===== config.mk =====
export PLATFORM = asap7
export DESIGN_NAME = uart_tx_arbiter
export DESIGN_NICKNAME = d
export VERILOG_FILES = /design/src/rtl/uart_pkg.sv /design/src/rtl/rr_pick.sv /design/src/rtl/uart_tx_arbiter.sv
export SDC_FILE = /design/constraint.sdc
export NUM_CORES = 1
export LEC_CHECK = 0
export BUFFER_PORTS_ARGS = -buffer_cell BUFx4_ASAP7_75t_R
export CORE_MARGIN = 2
export CORE_UTILIZATION = 35
export CORNER = BC
export CTS_CLUSTER_DIAMETER = 15
export DETAILED_ROUTE_END_ITERATION = 7
export HOLD_SLACK_MARGIN = 6.0
export PLACE_DENSITY_LB_ADDON = 0.1
export SLEW_MARGIN = 20
export SYNTH_ARGS = -nofsm -noshare
export SYNTH_HDL_FRONTEND = slang
export SYNTH_SLANG_ARGS = --single-unit

===== constraint.sdc =====
# times in ps, capacitances in fF
create_clock -name PCLK -period 150 [get_ports PCLK]
set_clock_uncertainty 5 [all_clocks]
set_input_delay 30 -clock PCLK [delete_from_list [all_inputs] [get_ports PCLK]]
set_output_delay 30 -clock PCLK [all_outputs]
set_load 1 [all_outputs]

===== src/rtl/uart_pkg.sv =====
// Shared types and defaults for the UART transmit arbiter.
package uart_pkg;

  typedef enum logic [1:0] {
    IDLE      = 2'd0,
    LAUNCH    = 2'd1,
    WAIT_BUSY = 2'd2,
    WAIT_DONE = 2'd3
  } arb_state_e;

  localparam int UART_WIDTH_DEF   = 8;
  localparam int UART_BUSY_TO_DEF = 16;

endpackage


===== src/rtl/rr_pick.sv =====
// Combinational round-robin selector: first set req bit at or above ptr, wrapping modulo N.
module rr_pick #(
  parameter int N  = 2,
  parameter int IW = $clog2(N)
) (
  input  logic [N-1:0]  req,
  input  logic [IW-1:0] ptr,
  output logic          vld,
  output logic [IW-1:0] sel
);

  logic [IW:0] idx;

  // Walk from the farthest candidate back to ptr so the nearest set bit wins.
  always_comb begin
    vld = 1'b0;
    sel = '0;
    idx = '0;
    for (int k = N - 1; k >= 0; k--) begin
      idx = {1'b0, ptr} + (IW + 1)'(k);
      if (idx >= (IW + 1)'(N)) idx = idx - (IW + 1)'(N);
      if (req[idx[IW-1:0]]) begin
        vld = 1'b1;
        sel = idx[IW-1:0];
      end
    end
  end

endmodule


===== src/rtl/uart_tx_arbiter.sv =====
// Round-robin sharing of one UART transmitter between NREQ byte producers, with busy-ack timeout.
// Define UART_TX_ARB_LOCK_EN to add the per-requester lock input for contiguous multi-byte messages.
module uart_tx_arbiter
  import uart_pkg::*;
#(
  parameter int NREQ    = 2,
  parameter int WIDTH   = UART_WIDTH_DEF,
  parameter int BUSY_TO = UART_BUSY_TO_DEF
) (
  input  logic                    PCLK,
  input  logic                    PRESETn,
  input  logic [NREQ-1:0]         req,
  input  logic [NREQ*WIDTH-1:0]   req_data,
`ifdef UART_TX_ARB_LOCK_EN
  input  logic [NREQ-1:0]         lock,
`endif
  output logic [NREQ-1:0]         ack,
  output logic [WIDTH-1:0]        tx_data,
  output logic                    tx_valid,
  input  logic                    tx_busy,
  output logic [$clog2(NREQ)-1:0] active_id,
  output logic                    to_err
);

  localparam int IW = $clog2(NREQ);
  localparam int CW = $clog2(BUSY_TO);
  localparam logic [CW-1:0] CNT_LAST = CW'(BUSY_TO - 1);

  arb_state_e      state_q, state_d;
  logic [IW-1:0]   ptr_q, ptr_d, id_q, id_d;
  logic [CW-1:0]   cnt_q, cnt_d, cnt_inc;
  logic [WIDTH-1:0] data_q, data_d;
  logic            valid_q, valid_d, err_q, err_d;
  logic [NREQ-1:0] ack_q, ack_d;
  logic [IW-1:0]   ptr_inc, ptr_done, pick_sel, grant_sel;
  logic            pick_vld, grant_vld;

  rr_pick #(.N(NREQ), .IW(IW)) u_pick (
    .req (req),
    .ptr (ptr_q),
    .vld (pick_vld),
    .sel (pick_sel)
  );

  assign ptr_inc = (id_q == IW'(NREQ - 1)) ? '0 : id_q + 1'b1;
  assign cnt_inc = (cnt_q == CNT_LAST) ? cnt_q : cnt_q + 1'b1;

`ifdef UART_TX_ARB_LOCK_EN
  logic lkhold_q, lkhold_d, lkbrk_q, lkbrk_d, grant_lock;

  // A honoured lock re-grants the last owner and leaves the pointer where it was.
  always_comb begin
    grant_lock = !lkbrk_q && req[id_q] && lock[id_q];
    grant_vld  = grant_lock || pick_vld;
    grant_sel  = grant_lock ? id_q : pick_sel;
    ptr_done   = lkhold_q ? ptr_q : ptr_inc;
  end
`else
  always_comb begin
    grant_vld = pick_vld;
    grant_sel = pick_sel;
    ptr_done  = ptr_inc;
  end
`endif

  always_comb begin
    state_d = state_q;
    ptr_d   = ptr_q;
    id_d    = id_q;
    cnt_d   = cnt_q;
    data_d  = data_q;
    valid_d = 1'b0;
    ack_d   = '0;
    err_d   = 1'b0;
`ifdef UART_TX_ARB_LOCK_EN
    lkhold_d = lkhold_q;
    lkbrk_d  = lkbrk_q;
`endif
    unique case (state_q)
      IDLE: begin
        if (!tx_busy && grant_vld) begin
          data_d         = req_data[grant_sel*WIDTH +: WIDTH];
          id_d           = grant_sel;
          valid_d        = 1'b1;
          ack_d[grant_sel] = 1'b1;
          state_d        = LAUNCH;
`ifdef UART_TX_ARB_LOCK_EN
          lkhold_d = grant_lock;
          lkbrk_d  = 1'b0;
`endif
        end
      end
      LAUNCH: begin
        cnt_d   = '0;
        state_d = WAIT_BUSY;
      end
      WAIT_BUSY: begin
        if (tx_busy) begin
          state_d = WAIT_DONE;
        end else begin
          cnt_d = cnt_inc;
          // The byte is abandoned: no second ack, rotation continues.
          if (cnt_inc == CNT_LAST) begin
            err_d   = 1'b1;
            ptr_d   = ptr_inc;
            state_d = IDLE;
`ifdef UART_TX_ARB_LOCK_EN
            lkbrk_d = 1'b1;
`endif
          end
        end
      end
      WAIT_DONE: begin
        if (!tx_busy) begin
          ptr_d   = ptr_done;
          state_d = IDLE;
        end
      end
    endcase
  end

  always_ff @(posedge PCLK or negedge PRESETn) begin
    if (!PRESETn) begin
      state_q <= IDLE;
      ptr_q   <= '0;
      id_q    <= '0;
      cnt_q   <= '0;
      data_q  <= '0;
      valid_q <= 1'b0;
      ack_q   <= '0;
      err_q   <= 1'b0;
`ifdef UART_TX_ARB_LOCK_EN
      lkhold_q <= 1'b0;
      lkbrk_q  <= 1'b0;
`endif
    end else begin
      state_q <= state_d;
      ptr_q   <= ptr_d;
      id_q    <= id_d;
      cnt_q   <= cnt_d;
      data_q  <= data_d;
      valid_q <= valid_d;
      ack_q   <= ack_d;
      err_q   <= err_d;
`ifdef UART_TX_ARB_LOCK_EN
      lkhold_q <= lkhold_d;
      lkbrk_q  <= lkbrk_d;
`endif
    end
  end

  assign ack       = ack_q;
  assign tx_data   = data_q;
  assign tx_valid  = valid_q;
  assign active_id = id_q;
  assign to_err    = err_q;

endmodule


===== asap7_excerpts/config.mk =====
# Some lines of asap7/config.mk
# The design's config.mk overrides what is set with ?=.
export DONT_USE_CELLS          = *x1p*_ASAP7* *xp*_ASAP7*
export DONT_USE_CELLS          += SDF* ICG*
export IO_PLACER_H             ?= M4
export IO_PLACER_V             ?= M5
export MIN_ROUTING_LAYER       ?= M2
export MIN_CLK_ROUTING_LAYER   ?= M4
export MAX_ROUTING_LAYER       ?= M7

===== asap7_excerpts/tech.lef =====
# Some lines of asap7/lef/asap7_tech_1x_201209.lef
LAYER M2
  TYPE ROUTING ;
  DIRECTION HORIZONTAL ;
  WIDTH 0.018 ;
  PITCH 0.045 0.036 ;
END M2
LAYER M3
  TYPE ROUTING ;
  DIRECTION VERTICAL ;
  PITCH 0.036 ;
  WIDTH 0.018 ;
END M3
LAYER M4
  TYPE ROUTING ;
  DIRECTION HORIZONTAL ;
  PITCH 0.048 ;
  WIDTH 0.024 ;
END M4
LAYER M5
  TYPE ROUTING ;
  DIRECTION VERTICAL ;
  PITCH 0.048 ;
  WIDTH 0.024 ;
END M5
LAYER M6
  TYPE ROUTING ;
  DIRECTION HORIZONTAL ;
  PITCH 0.064 ;
  WIDTH 0.032 ;
END M6
LAYER M7
  TYPE ROUTING ;
  DIRECTION VERTICAL ;
  PITCH 0.064 ;
  WIDTH 0.032 ;
  TYPE ROUTING ;
  DIRECTION VERTICAL ;
END M7
# Some lines of asap7/lef/asap7sc7p5t_28_R_1x_220121a.lef
SITE asap7sc7p5t
  CLASS CORE ;
  SIZE 0.054 BY 0.270 ;
END asap7sc7p5t

===== asap7_excerpts/setRC.tcl =====
# Some lines of asap7/setRC.tcl
# kohm/um and fF/um, for estimates until the routed wires are extracted.
set_layer_rc -layer M2 -resistance 4.62311E-02 -capacitance 1.84542E-01
set_layer_rc -layer M3 -resistance 3.63251E-02 -capacitance 1.53955E-01
set_layer_rc -layer M4 -resistance 2.03083E-02 -capacitance 1.89434E-01
set_layer_rc -layer M5 -resistance 1.93005E-02 -capacitance 1.71593E-01
set_layer_rc -layer M6 -resistance 1.18619E-02 -capacitance 1.76146E-01
set_layer_rc -layer M7 -resistance 1.25311E-02 -capacitance 1.47030E-01
set_wire_rc -signal -resistance 3.23151E-02 -capacitance 1.73323E-01
set_wire_rc -clock -resistance 5.13971E-02 -capacitance 1.44549E-01

===== asap7_excerpts/cells.lib =====
/* Parts of the Liberty data used for synthesis and timing (excerpt, values as in the source). It
   holds, for a selection of cell families, the type with the most instances after synthesis of run
   1. It also covers part of the worst setup path after synthesis of run 1. Delay tables are given
   for some arcs of that path, cut to the rows and columns near its slews and loads. Where several
   tables fit an arc's edges, the slowest sets its delay; tables that set no delay on this path are
   left out. All files have the units and conditions of the first. Everything else is left out. */
/* asap7/lib/NLDM/asap7sc7p5t_INVBUF_RVT_FF_nldm_220122.lib.gz */
library (asap7sc7p5t_INVBUF_RVT_FF_nldm_211120) {
  delay_model : table_lookup;
  capacitive_load_unit (1,ff);
  leakage_power_unit : "1pW";
  time_unit : "1ps";
  voltage_unit : "1V";
  nom_temperature : 0;
  nom_voltage : 0.77;
  operating_conditions (PVT_0P77V_0C) {
    process : 1;
    temperature : 0;
    voltage : 0.77;
  }
  lu_table_template (delay_template_7x7_x1) {
    variable_1 : input_net_transition;
    variable_2 : total_output_net_capacitance;
  }
  cell (BUFx12f_ASAP7_75t_R) {
    area : 0.26244;
    pin (Y) {
      direction : output;
      function : "A";
      timing () {
        related_pin : "A";
        timing_sense : positive_unate;
        timing_type : combinational;
        cell_fall (delay_template_7x7_x1) {
          index_1 ("10, 20");
          index_2 ("5.76, 11.52, 23.04");
          values ( \
            "13.8548, 15.603, 18.5397", \
            "16.8647, 18.6264, 21.5805" \
          );
        }
      }
    }
    pin (A) {
      direction : input;
      capacitance : 2.60175;
      rise_capacitance : 2.60175;
      fall_capacitance : 2.59691;
    }
  }
  cell (BUFx6f_ASAP7_75t_R) {
    area : 0.1458;
    pin (Y) {
      direction : output;
      function : "A";
      timing () {
        related_pin : "A";
        timing_sense : positive_unate;
        timing_type : combinational;
        cell_fall (delay_template_7x7_x1) {
          index_1 ("10, 20, 40");
          index_2 ("5.76, 11.52, 23.04, 46.08");
          values ( \
            "14.9841, 17.745, 22.5971, 31.841", \
            "18.0847, 20.795, 25.6444, 34.9128", \
            "22.59, 25.426, 30.38, 39.6808" \
          );
        }
      }
    }
    pin (A) {
      direction : input;
      capacitance : 1.33316;
      rise_capacitance : 1.33316;
      fall_capacitance : 1.32962;
    }
  }
  cell (INVx1_ASAP7_75t_R) {
    area : 0.04374;
    leakage_power () {
      value : 32.6162;
    }
    pin (Y) {
      direction : output;
      function : "!A";
    }
    pin (A) {
      direction : input;
      capacitance : 0.683716;
      rise_capacitance : 0.683678;
      fall_capacitance : 0.683716;
    }
  }
  cell (INVx3_ASAP7_75t_R) {
    area : 0.0729;
    pin (Y) {
      direction : output;
      function : "!A";
      timing () {
        related_pin : "A";
        timing_sense : negative_unate;
        timing_type : combinational;
        cell_fall (delay_template_7x7_x1) {
          index_1 ("20, 40, 80, 160");
          index_2 ("1.44, 2.88");
          values ( \
            "6.05869, 8.23703", \
            "7.5174, 10.3766", \
            "9.16174, 12.9761", \
            "10.7417, 15.8353" \
          );
        }
      }
    }
    pin (A) {
      direction : input;
      capacitance : 1.95945;
      rise_capacitance : 1.95867;
      fall_capacitance : 1.95945;
    }
  }
}
/* asap7/lib/NLDM/asap7sc7p5t_OA_RVT_FF_nldm_211120.lib.gz */
library (asap7sc7p5t_OA_RVT_FF_nldm_211120) {
  lu_table_template (delay_template_7x7_x1) {
    variable_1 : input_net_transition;
    variable_2 : total_output_net_capacitance;
  }
  cell (OA31x2_ASAP7_75t_R) {
    area : 0.2187;
    pin (Y) {
      direction : output;
      function : "(A1 * B1) + (A2 * B1) + (A3 * B1)";
      timing () {
        related_pin : "B1";
        timing_sense : positive_unate;
        timing_type : combinational;
        when : "(A1 * !A2 * !A3)";
        cell_rise (delay_template_7x7_x1) {
          index_1 ("10, 20");
          index_2 ("1.44, 2.88, 5.76");
          values ( \
            "22.1889, 24.9724, 29.6398", \
            "24.14, 26.9231, 31.5697" \
          );
        }
      }
    }
    pin (A1) {
      direction : input;
      capacitance : 0.976859;
      rise_capacitance : 0.958731;
      fall_capacitance : 0.976859;
    }
    pin (A2) {
      direction : input;
      capacitance : 0.981166;
      rise_capacitance : 0.965254;
      fall_capacitance : 0.981166;
    }
    pin (A3) {
      direction : input;
      capacitance : 1.15869;
      rise_capacitance : 1.15869;
      fall_capacitance : 1.1571;
    }
    pin (B1) {
      direction : input;
      capacitance : 0.556164;
      rise_capacitance : 0.556164;
      fall_capacitance : 0.54864;
    }
  }
}
/* asap7/lib/NLDM/asap7sc7p5t_SIMPLE_RVT_FF_nldm_211120.lib.gz */
library (asap7sc7p5t_SIMPLE_RVT_FF_nldm_250407) {
  lu_table_template (delay_template_7x7) {
    variable_1 : input_net_transition;
    variable_2 : total_output_net_capacitance;
  }
  cell (AND2x2_ASAP7_75t_R) {
    area : 0.08748;
    cell_leakage_power : 91.3895;
    leakage_power () {
      value : 91.3895;
    }
    pin (Y) {
      direction : output;
      function : "(A * B)";
    }
    pin (A) {
      direction : input;
      capacitance : 0.565527;
      rise_capacitance : 0.565527;
      fall_capacitance : 0.554236;
    }
    pin (B) {
      direction : input;
      capacitance : 0.577011;
      rise_capacitance : 0.576139;
      fall_capacitance : 0.577011;
    }
  }
  cell (NAND2x1_ASAP7_75t_R) {
    area : 0.08748;
    pin (Y) {
      direction : output;
      function : "(!A) + (!B)";
      timing () {
        related_pin : "B";
        timing_sense : negative_unate;
        timing_type : combinational;
        cell_rise (delay_template_7x7) {
          index_1 ("5, 10, 20");
          index_2 ("0.72, 1.44");
          values ( \
            "6.22961, 8.31209", \
            "7.80387, 9.91639", \
            "10.0462, 12.84" \
          );
        }
      }
    }
    pin (A) {
      direction : input;
      capacitance : 1.07898;
      rise_capacitance : 1.07898;
      fall_capacitance : 1.04531;
    }
    pin (B) {
      direction : input;
      capacitance : 1.08055;
      rise_capacitance : 1.07894;
      fall_capacitance : 1.08055;
    }
  }
  cell (OR4x1_ASAP7_75t_R) {
    area : 0.10206;
    pin (Y) {
      direction : output;
      function : "(A) + (B) + (C) + (D)";
      timing () {
        related_pin : "A";
        timing_sense : positive_unate;
        timing_type : combinational;
        cell_fall (delay_template_7x7) {
          index_1 ("10, 20, 40");
          index_2 ("0.72, 1.44, 2.88");
          values ( \
            "22.7491, 25.6279, 30.3266", \
            "25.4538, 28.3186, 33.0125", \
            "30.3312, 33.297, 38.0753" \
          );
        }
      }
    }
    pin (A) {
      direction : input;
      capacitance : 0.65693;
      rise_capacitance : 0.65693;
      fall_capacitance : 0.65538;
    }
    pin (B) {
      direction : input;
      capacitance : 0.613645;
      rise_capacitance : 0.602144;
      fall_capacitance : 0.613645;
    }
    pin (C) {
      direction : input;
      capacitance : 0.612334;
      rise_capacitance : 0.599666;
      fall_capacitance : 0.612334;
    }
    pin (D) {
      direction : input;
      capacitance : 0.630443;
      rise_capacitance : 0.61667;
      fall_capacitance : 0.630443;
    }
  }
}
/* asap7/lib/NLDM/asap7sc7p5t_SEQ_RVT_FF_nldm_220123.lib */
library (asap7sc7p5t_SEQ_RVT_FF_nldm_220123) {
  lu_table_template (delay_template_7x7) {
    variable_1 : input_net_transition;
    variable_2 : total_output_net_capacitance;
  }
  cell (DFFASRHQNx1_ASAP7_75t_R) {
    area : 0.37908;
    leakage_power () {
      value : 190.671;
    }
    pin (QN) {
      direction : output;
      function : "IQN";
      timing () {
        related_pin : "CLK";
        timing_sense : non_unate;
        timing_type : rising_edge;
        cell_rise (delay_template_7x7) {
          index_1 ("5, 10");
          index_2 ("2.88, 5.76, 11.52");
          values ( \
            "46.3054, 55.9834, 72.4464", \
            "47.8334, 57.5094, 74.0094" \
          );
        }
      }
    }
    pin (CLK) {
      direction : input;
      capacitance : 0.503152;
      rise_capacitance : 0.503152;
      fall_capacitance : 0.502958;
    }
    pin (D) {
      direction : input;
      capacitance : 0.623429;
      rise_capacitance : 0.623429;
      fall_capacitance : 0.620511;
    }
    pin (RESETN) {
      direction : input;
      capacitance : 0.802909;
      rise_capacitance : 0.802909;
      fall_capacitance : 0.800303;
    }
    pin (SETN) {
      direction : input;
      capacitance : 1.16446;
      rise_capacitance : 1.16211;
      fall_capacitance : 1.16446;
    }
    ff (IQN,IQNN) {
      clear : "!SETN";
      clocked_on : "CLK";
      next_state : "!D";
      preset : "!RESETN";
    }
  }
}

== After elaboration in Yosys (flattened, before gate mapping) ==
Cells that the tools add are included.

* Bits in registers: 20
* Input bits: 21
* Output and inout port bits: 13
* Logic and storage cells: 72

* Add/subtract/negate cells: 5
* Magnitude comparators: 6
* Equal/unequal tests: 10
* Shift operators: 1
* Muxes and demuxes: 32
* Reduce and logical (&&, ||, !) cells: 10

{| class="wikitable"
|+ Operator list
! operator !! count
|-
| 1-bit two-way mux || 20
|-
| 16-bit by 5-bit indexed part select with 8-bit output || 1
|-
| 2-bit two-way mux || 6
|-
| 4-bit == test (second input constant) || 2
|-
| 4-bit two-way mux || 2
|-
| 2-bit inequality test (second input constant) || 4
|-
| 2-bit one-hot mux with 4 select lines || 1
|-
| 4-bit one-hot mux with 2 select lines || 1
|-
| 1-bit by 2-bit less-than comparator with 1-bit output (second input constant) || 3
|-
| 4-bit by 1-bit adder with 4-bit output (second input constant) || 1
|-
| 2-bit == test (second input constant) || 2
|-
| 2-bit AND reduction || 2
|-
| 4-bit AND reduction || 1
|-
| 2-bit nonzero test || 2
|-
| 3-bit inequality test (second input constant) || 1
|-
| 3-bit AND reduction || 1
|-
| 1-bit by 1-bit adder with 2-bit output (second input constant) || 1
|-
| 2-bit by 1-bit == test with 1-bit output (second input constant) || 1
|-
| 1-bit by 2-bit greater-or-equal comparator with 1-bit output (second input constant) || 1
|-
| 2-bit greater-or-equal comparator (second input constant) || 1
|-
| 1-bit logical AND || 2
|-
| 2-bit logical NOT || 1
|-
| 1-bit one-hot mux with 2 select lines || 1
|-
| 1-bit subtractor (second input constant) || 2
|-
| other kinds (4) || 4
|}

== Logic depth before layout (Yosys ltp) ==
Gate-level depths: netlist of run 1.

* Depth after elaboration: 13
* Mapped depth: 6
* Mapped depth without buffers: 5

== By module ==
A second synthesis of run 1 with hierarchy kept.

* Cell total of the unflattened synthesis: 108
* Area, all modules: 14.886 um^2

{| class="wikitable"
|+ Modules (own cells, without submodules)
! module !! times used !! cells each !! area each (um^2) !! sequential area each (um^2)
|-
| uart_tx_arbiter || 1 || 105 || 14.638 || 7.582
|-
| rr_pick || 1 || 3 || 0.248 || 0.000
|}

== Least setup slack after synthesis of run 1 ==
Ideal clock, no wire load.

* Path kind: flip-flop to flip-flop
* Start point: register state_q[1]
* End point: register data_q[5], in the netlist tx_data[5]
* Library setup time: 14.7 ps
* Arrival time: 154.4 ps
* Required time: 130.3 ps
* Setup slack: -24.2 ps
* Cell stages (with the launch flop): 7
* Path buffers: 2
* Period minus slack after synthesis: 174.2 ps
* Cells stage by stage: DFFASRHQNx1 > INVx3 > OR4x1 > BUFx6f > BUFx12f > NAND2x1 > OA31x2

* Word-level cells in the longest chain between the ends: 2

{| class="wikitable"
|+ Ends and longest elaborated chain
! item !! line !! source
|-
| start: declaration || uart_tx_arbiter.sv:29 || <nowiki>arb_state_e state_q, state_d;</nowiki>
|-
| start signal: assignment || uart_tx_arbiter.sv:137 || <nowiki>state_q <= state_d;</nowiki>
|-
| 2-bit logical NOT || uart_tx_arbiter.sv:79 || <nowiki>unique case (state_q)</nowiki>
|-
| 2-bit AND reduction (no source line) || -- ||
|-
| end signal: assignment || uart_tx_arbiter.sv:141 || <nowiki>data_q <= data_d;</nowiki>
|-
| end: declaration || uart_tx_arbiter.sv:32 || <nowiki>logic [WIDTH-1:0] data_q, data_d;</nowiki>
|}

Every way passes these cells.
A chain may end at the register's enable or synchronous reset.

== Worst setup path after layout of run 1 ==
* Start point: register state_q[1]
* End point: register data_q[3], in the netlist tx_data[3]

The elaborated chain is that of the path after synthesis.

== Use of the excerpt's cells after synthesis of run 1 ==
{| class="wikitable"
|+ Cells by type
! cell type !! count !! total area (um^2)
|-
| DFFASRHQNx1 || 20 || 7.582
|-
| AND2x2 || 19 || 1.662
|-
| INVx1 || 18 || 0.787
|-
| NAND2x1 || 9 || 0.787
|-
| OA31x2 || 8 || 1.750
|-
| OR4x1 || 2 || 0.204
|-
| INVx3 || 2 || 0.146
|-
| BUFx12f || 1 || 0.262
|-
| BUFx6f || 1 || 0.146
|-
| other types (14) || 30 || 2.814
|-
| all cells || 110 || 16.140
|}

== Slew, load and delay along the worst setup path after synthesis of run 1 ==
Ideal clock, no wire load.

* Path kind: flip-flop to flip-flop
* Launch clock arrival: 0.0 ps

{| class="wikitable"
|+ Arc by arc
! cell type !! timing arc !! edge in and out !! input transition (ps) !! output load (fF) !! cell delay (ps)
|-
| DFFASRHQNx1 || CLK->QN || rise->rise || 0.0 || 6.15 || 55.6
|-
| INVx3 || A->Y || rise->fall || 46.0 || 2.48 || 9.9
|-
| OR4x1 || A->Y || fall->fall || 13.0 || 1.33 || 26.0
|-
| BUFx6f || A->Y || fall->fall || 13.1 || 12.12 || 19.0
|-
| BUFx12f || A->Y || fall->fall || 13.8 || 9.53 || 16.1
|-
| NAND2x1 || B->Y || fall->rise || 8.5 || 0.56 || 6.9
|-
| OA31x2 || B1->Y || rise->rise || 12.1 || 0.62 || 21.0
|}

* Arrival time: 154.4 ps
* Required time: 130.3 ps
* Setup slack: -24.2 ps

==> results of run 1 <==
layout by cell type, fill, tap and decap left out:
cell          n
BUFx3        16
NAND2x2       1
BUFx4        32
BUFx2         6
INVx4         1
OAI21x1       3
AND2x2       18
AND2x4        2
AO21x1        7
NOR2x1        1
OA31x2        8
NOR2x2        2
AND4x1        1
NAND2x1       8
AOI21x1       3
DFFASRHQNx1  20
OR2x2         2
OA21x2        1
AO21x2        1
INVx2         1
BUFx4f        1
OR3x1         4
TIEHIx1      20
INVx1        18
INVx3         1
OR4x1         2
AND3x1        1
BUFx6f        7
cells by family after synthesis:
kind of cell | count (synthesis) | synth area share
AND/OR/NAND/NOR | 42 | 0.234
buffers and inverters | 24 | 0.0912
AO/OA/AOI/OAI | 23 | 0.202
flip-flops | 20 | 0.470
other | 1 | 0.00271
through the flow:
stage / std cells / worst slack (ps) / util
2_1_floorplan: 129 / -23.9 / -
3_3_place_gp: 218 / -11.2 / 0.516
3_5_place_dp: 218 / -12.7 / 0.516
4_1_cts: 232 / -8.57 / 0.548
5_1_grt: 236 / -12.3 / 0.562
6_report: 236 / -8.60 / 0.562
metal layers:
| metal | track usage | share of wire | up-vias |
|---|---|---|---|
| M1 | - | - | 483 |
| M2 | 0.0770 | 0.39 | 614 |
| M3 | 0.0754 | 0.47 | 57 |
| M4 | 0.0173 | 0.086 | 20 |
| M5 | 0.0138 | 0.045 | 0 |
| M6 | 0 | 0 | 0 |
| M7 | 0 | 0 | - |
worst paths after layout:
path | start | to | slack, ps | cells after the start
min in group asynchronous | PRESETn | tx_valid$_DFF_PN0_ | 11 | 3
max reg2reg | state_q[1]$_DFFE_PN0P_ | tx_data[3]$_DFFE_PN0P_ | -9 | 5
max in group asynchronous | PRESETn | ack[1]$_DFF_PN0_ | 89 | 4
min reg2reg | cnt_q[3]$_DFFE_PN0P_ | cnt_q[3]$_DFFE_PN0P_ | 45 | 2
max | state_q[1]$_DFFE_PN0P_ | tx_data[3]$_DFFE_PN0P_ | -9 | 5
min | tx_busy | state_q[0]$_DFFE_PN0P_ | 11 | 2
sequential cells by signal, indices dropped and copies added (netlist names):
signal,cells
ack,2
active_id,1
cnt_q,4
ptr_q,1
state_q,2
to_err,1
tx_data,8
tx_valid,1
timing repair:
| item | CTS | global route |
|---|---|---|
| setup buffers | 8 | 4 |
| pin swaps | 4 | 4 |
| hold buffers | 3 | 0 |
| hold endpoints to repair | 20 | 0 |
| gates resized for setup | 4 | 6 |
| setup endpoints to repair | 13 | 17 |
critical path, stage by stage (launching register included):
cell,delay [ps]
DFFASRHQNx1,50
INVx3,6
OR4x1,32
BUFx6f,20
NAND2x1,10
OA31x2,21
where the power goes:
part           switching [mW]  internal [mW]  total [mW]
logic                   0.221          0.354       0.575
clock network          0.0584         0.0275      0.0859
registers              0.0585          0.294       0.352
layout make-up:
cell class / instances / area [µm²]
clock buffer: 3 / 0.219
fill: 234 / 19.0
inverter: 21 / 1.01
multi-input combinational: 65 / 7.28
sequential: 20 / 7.58
tap: 48 / 1.40
tie: 20 / 0.875
timing repair buffer: 59 / 6.02
==> run metrics, run 1 <==
overall power 1.01 mW; routed wl M4 29 µm; residual DRC count 0; Synth area leaders DFFASRHQNx1 47%, OA31x2 11%, AND2x2 10%, INVx1 4.9%, NAND2x1 4.9%; Yosys warnings 1; run status finished, violations left; clock sinks 20; number of global-route vias before repair 1169; kind of critical path reg2reg; Layout Area Growth over Synthesis 51.0%; Max Fanout on Critical Path 8; M2 Wirelength 133 µm; DRT Pass-1 Iters 2; worst relative slew slack 0.839; CP Launch Type flip-flop; maximum buffer depth of the clock tree 2; fin worst setup slack -8.60 ps; Hold WC Path Type in2reg; Total GRT Usage 0.0378; die width 10.8 µm; routed wl M3 159 µm; first-pass GRT wire length 550 µm; Seq cells post-synth 20; detailed-placement wirelength estimate 276 µm; Setup TNS Final -74.7 ps; worst slew pin tran 51.6 ps; most numerous cell in the Yosys netlist DFFASRHQNx1; H-tree levels 1; Synth top area share 0.470; Post-Route WL 337 µm; Clk Latency, worst-skew pair 33 ps; die area 116 µm²; I/O Pins 34; grt ovf 0; Core ar. 43.4 µm²; Seq/Total Area, Yosys 0.470; pin count of the biggest net entering global routing 12; n_diodes 0; Final Hold Viols 0; Synth top cells by count 20 x DFFASRHQNx1, 19 x AND2x2, 18 x INVx1; failing checks negative setup slack; row cnt 24; CP Data Required Time 166 ps; CP Capture Type flip-flop; Die Y-Extent 10.8 µm; clk slew on worst S/H paths 24 ps; fin crit period 159 ps; Worst EP arrival 175 ps; Post-Synthesis Cells 110; Syn Std Cell Area 16.1 µm²; Layout Nets 211; Hold WS 11.1 ps; Leak 13.9 nW; Post-synth top flop DFFASRHQNx1; async set or reset register ratio after synthesis 1.00; routability cong. 0.494; RSZ-0062 raised after global routing yes; Initial Util 0.372; fmax 6310 MHz; Mean Syn Cell Area 0.147 µm²; area leader, netlist DFFASRHQNx1; DRT iter0 DRCs 9; worst vdd ir 6850 µV; final slew viol count 0; placed cell area 22.4 µm²; Antenna Nets Post-Route 0; share of cells above drive strength 1 0.532; Finish-stage setup viols 12; via count 1174; finished layout cell area 24.4 µm²; Num CTS Buffers 3; post-synth cell types 23; CTS tree built; vias per inst 4.97; Cell Pwr Density 41600 nW/µm²; Port Buf Inserts 33; period utilization 1.06; Root Buffer BUFx2; max capacitance violation total 0; drt wl/cell 1.43 µm
Power figures use the tool's default switching activity.
==> inputs of run 2 (changes only) <==
Settings changed: CORE_UTILIZATION 35 to 45, PLACE_DENSITY set to 0.71, PLACE_DENSITY_LB_ADDON 0.1 to unset.
Clock period 150 ps to 200 ps, I/O delays scaled along.
==> run metrics, run 2 (synthesis gave the netlist of run 1 again) <==
run status finished, final reports clean; CP Launch Type flip-flop; I/O Pins 34; kind of critical path reg2reg; H-tree levels 1; Layout Nets 188; CTS hold repair buffers 1; die area 99.8 µm²; Worst R2R Start state_q[1]$_DFFE_PN0P_; Die Y-Extent 9.99 µm; DRT Pass-1 Iters 2; DRT iter0 DRCs 46; worst relative slew slack 0.838; Num CTS Buffers 3; Initial Util 0.484; routability cong. 0.500; CP Data Required Time 216 ps; first-pass GRT wire length 513 µm; RSZ-0062 raised after global routing no; grt ovf 0; Clk Latency, worst-skew pair 34 ps; Worst EP arrival 189 ps; fillers 184; worst vdd ir 17000 µV; fmax 5780 MHz; fin worst setup slack 27.1 ps; setup bufs post-CTS 0; worst slew pin tran 51.9 ps; number of global-route vias before repair 1120; CTS-repair resized insts 0; n_diodes 0; commonest non-fill, non-tap cells in the layout 33 x BUFx4, 20 x DFFASRHQNx1, 20 x TIEHIx1; Core ar. 33.4 µm²; Port Buf Inserts 33; Setup TNS Final 0 ps; r2r setup slk 27 ps; clock sinks 20; CP startpoint state_q[1]$_DFFE_PN0P_; period utilization 0.865; Hold WC Path Type in2async; Final Hold Viols 0; detailed-placement wirelength estimate 267 µm; Root Buffer BUFx2; residual DRC count 0; final slew viol count 0; worst r2r dst cnt_q[3]$_DFFE_PN0P_; vias per inst 5.38; CP Capture Type flip-flop; Antenna Nets Post-Route 0; Cell Pwr Density 31600 nW/µm²; Layout Area Growth over Synthesis 35.0%; CTS tree built; fin crit period 173 ps; Total GRT Usage 0.0406; r2r worst-path depth 4; pre-CTS setup slack 26.1 ps; Core Util, Final 0.653; clk slew on worst S/H paths 25 ps; share of cells above drive strength 1 0.452; Post-Route WL 320 µm; drt wl/cell 1.54 µm; Leak 10.9 nW; die width 9.99 µm; max capacitance violation total 0; pin count of the biggest net entering global routing 21; Max Fanout on Critical Path 8; max FFs per register 8; maximum buffer depth of the clock tree 2; Finish-stage setup viols 0; commonest non-fill, non-tap cell in the layout BUFx4; via count 1120; row cnt 21
[run 2: critical path: stages (launching register included)]
cell         delay [ps]
DFFASRHQNx1          52
BUFx3                22
OR3x1                39
OR4x1                34
OAI21x1               7
[run 2: area by class of cell]
type / count / area, µm² / area share
flip-flops and latches: 20 / 7.58 / 0.348
multi-input cells: 65 / 7.04 / 0.323
repair buffers: 36 / 3.67 / 0.169
well taps: 42 / 1.22 / 0.0562
inverters: 21 / 0.991 / 0.0455
tie cells: 20 / 0.875 / 0.0402
clock buffers: 4 / 0.394 / 0.0181
[run 2: worst max path at each step]
stage                     cells after the start  slack, ps                      to
after floorplan                               6         26  tx_data[5]$_DFFE_PN0P_
after global placement                        7         28   active_id$_DFFE_PN0P_
after detailed placement                      7         26   active_id$_DFFE_PN0P_
after CTS                                     4         28    cnt_q[3]$_DFFE_PN0P_
after global routing                          4         24    cnt_q[3]$_DFFE_PN0P_
final                                         4         27    cnt_q[3]$_DFFE_PN0P_
[run 2: power breakdown]
part           internal [mW]  switching, mW
Clock                 0.0428         0.0458
Sequential             0.220         0.0503
Combinational          0.193          0.136
[run 2: per-stage QoR]
stage	total power, mW	instances	cell area (µm²)	hold slack [ps]
2_1_floorplan	0.504	129	17.0	18.1
3_3_place_gp	0.602	203	21.3	36.1
3_5_place_dp	0.607	203	21.3	37.5
4_1_cts	0.694	208	21.8	13.5
5_1_grt	0.713	208	21.8	12.7
6_report	0.689	208	21.8	12.8
[run 2: per-layer routing]
metal  vias up  GRT usage  wire (µm)  part of all wire
M1         438          -          -                 -
M2         590     0.0692         96              0.30
M3          73     0.0837        166              0.52
M4          19     0.0309         43              0.13
M5           0     0.0149         14             0.044
M6           0          0          0                 0
M7           -          0          0                 0
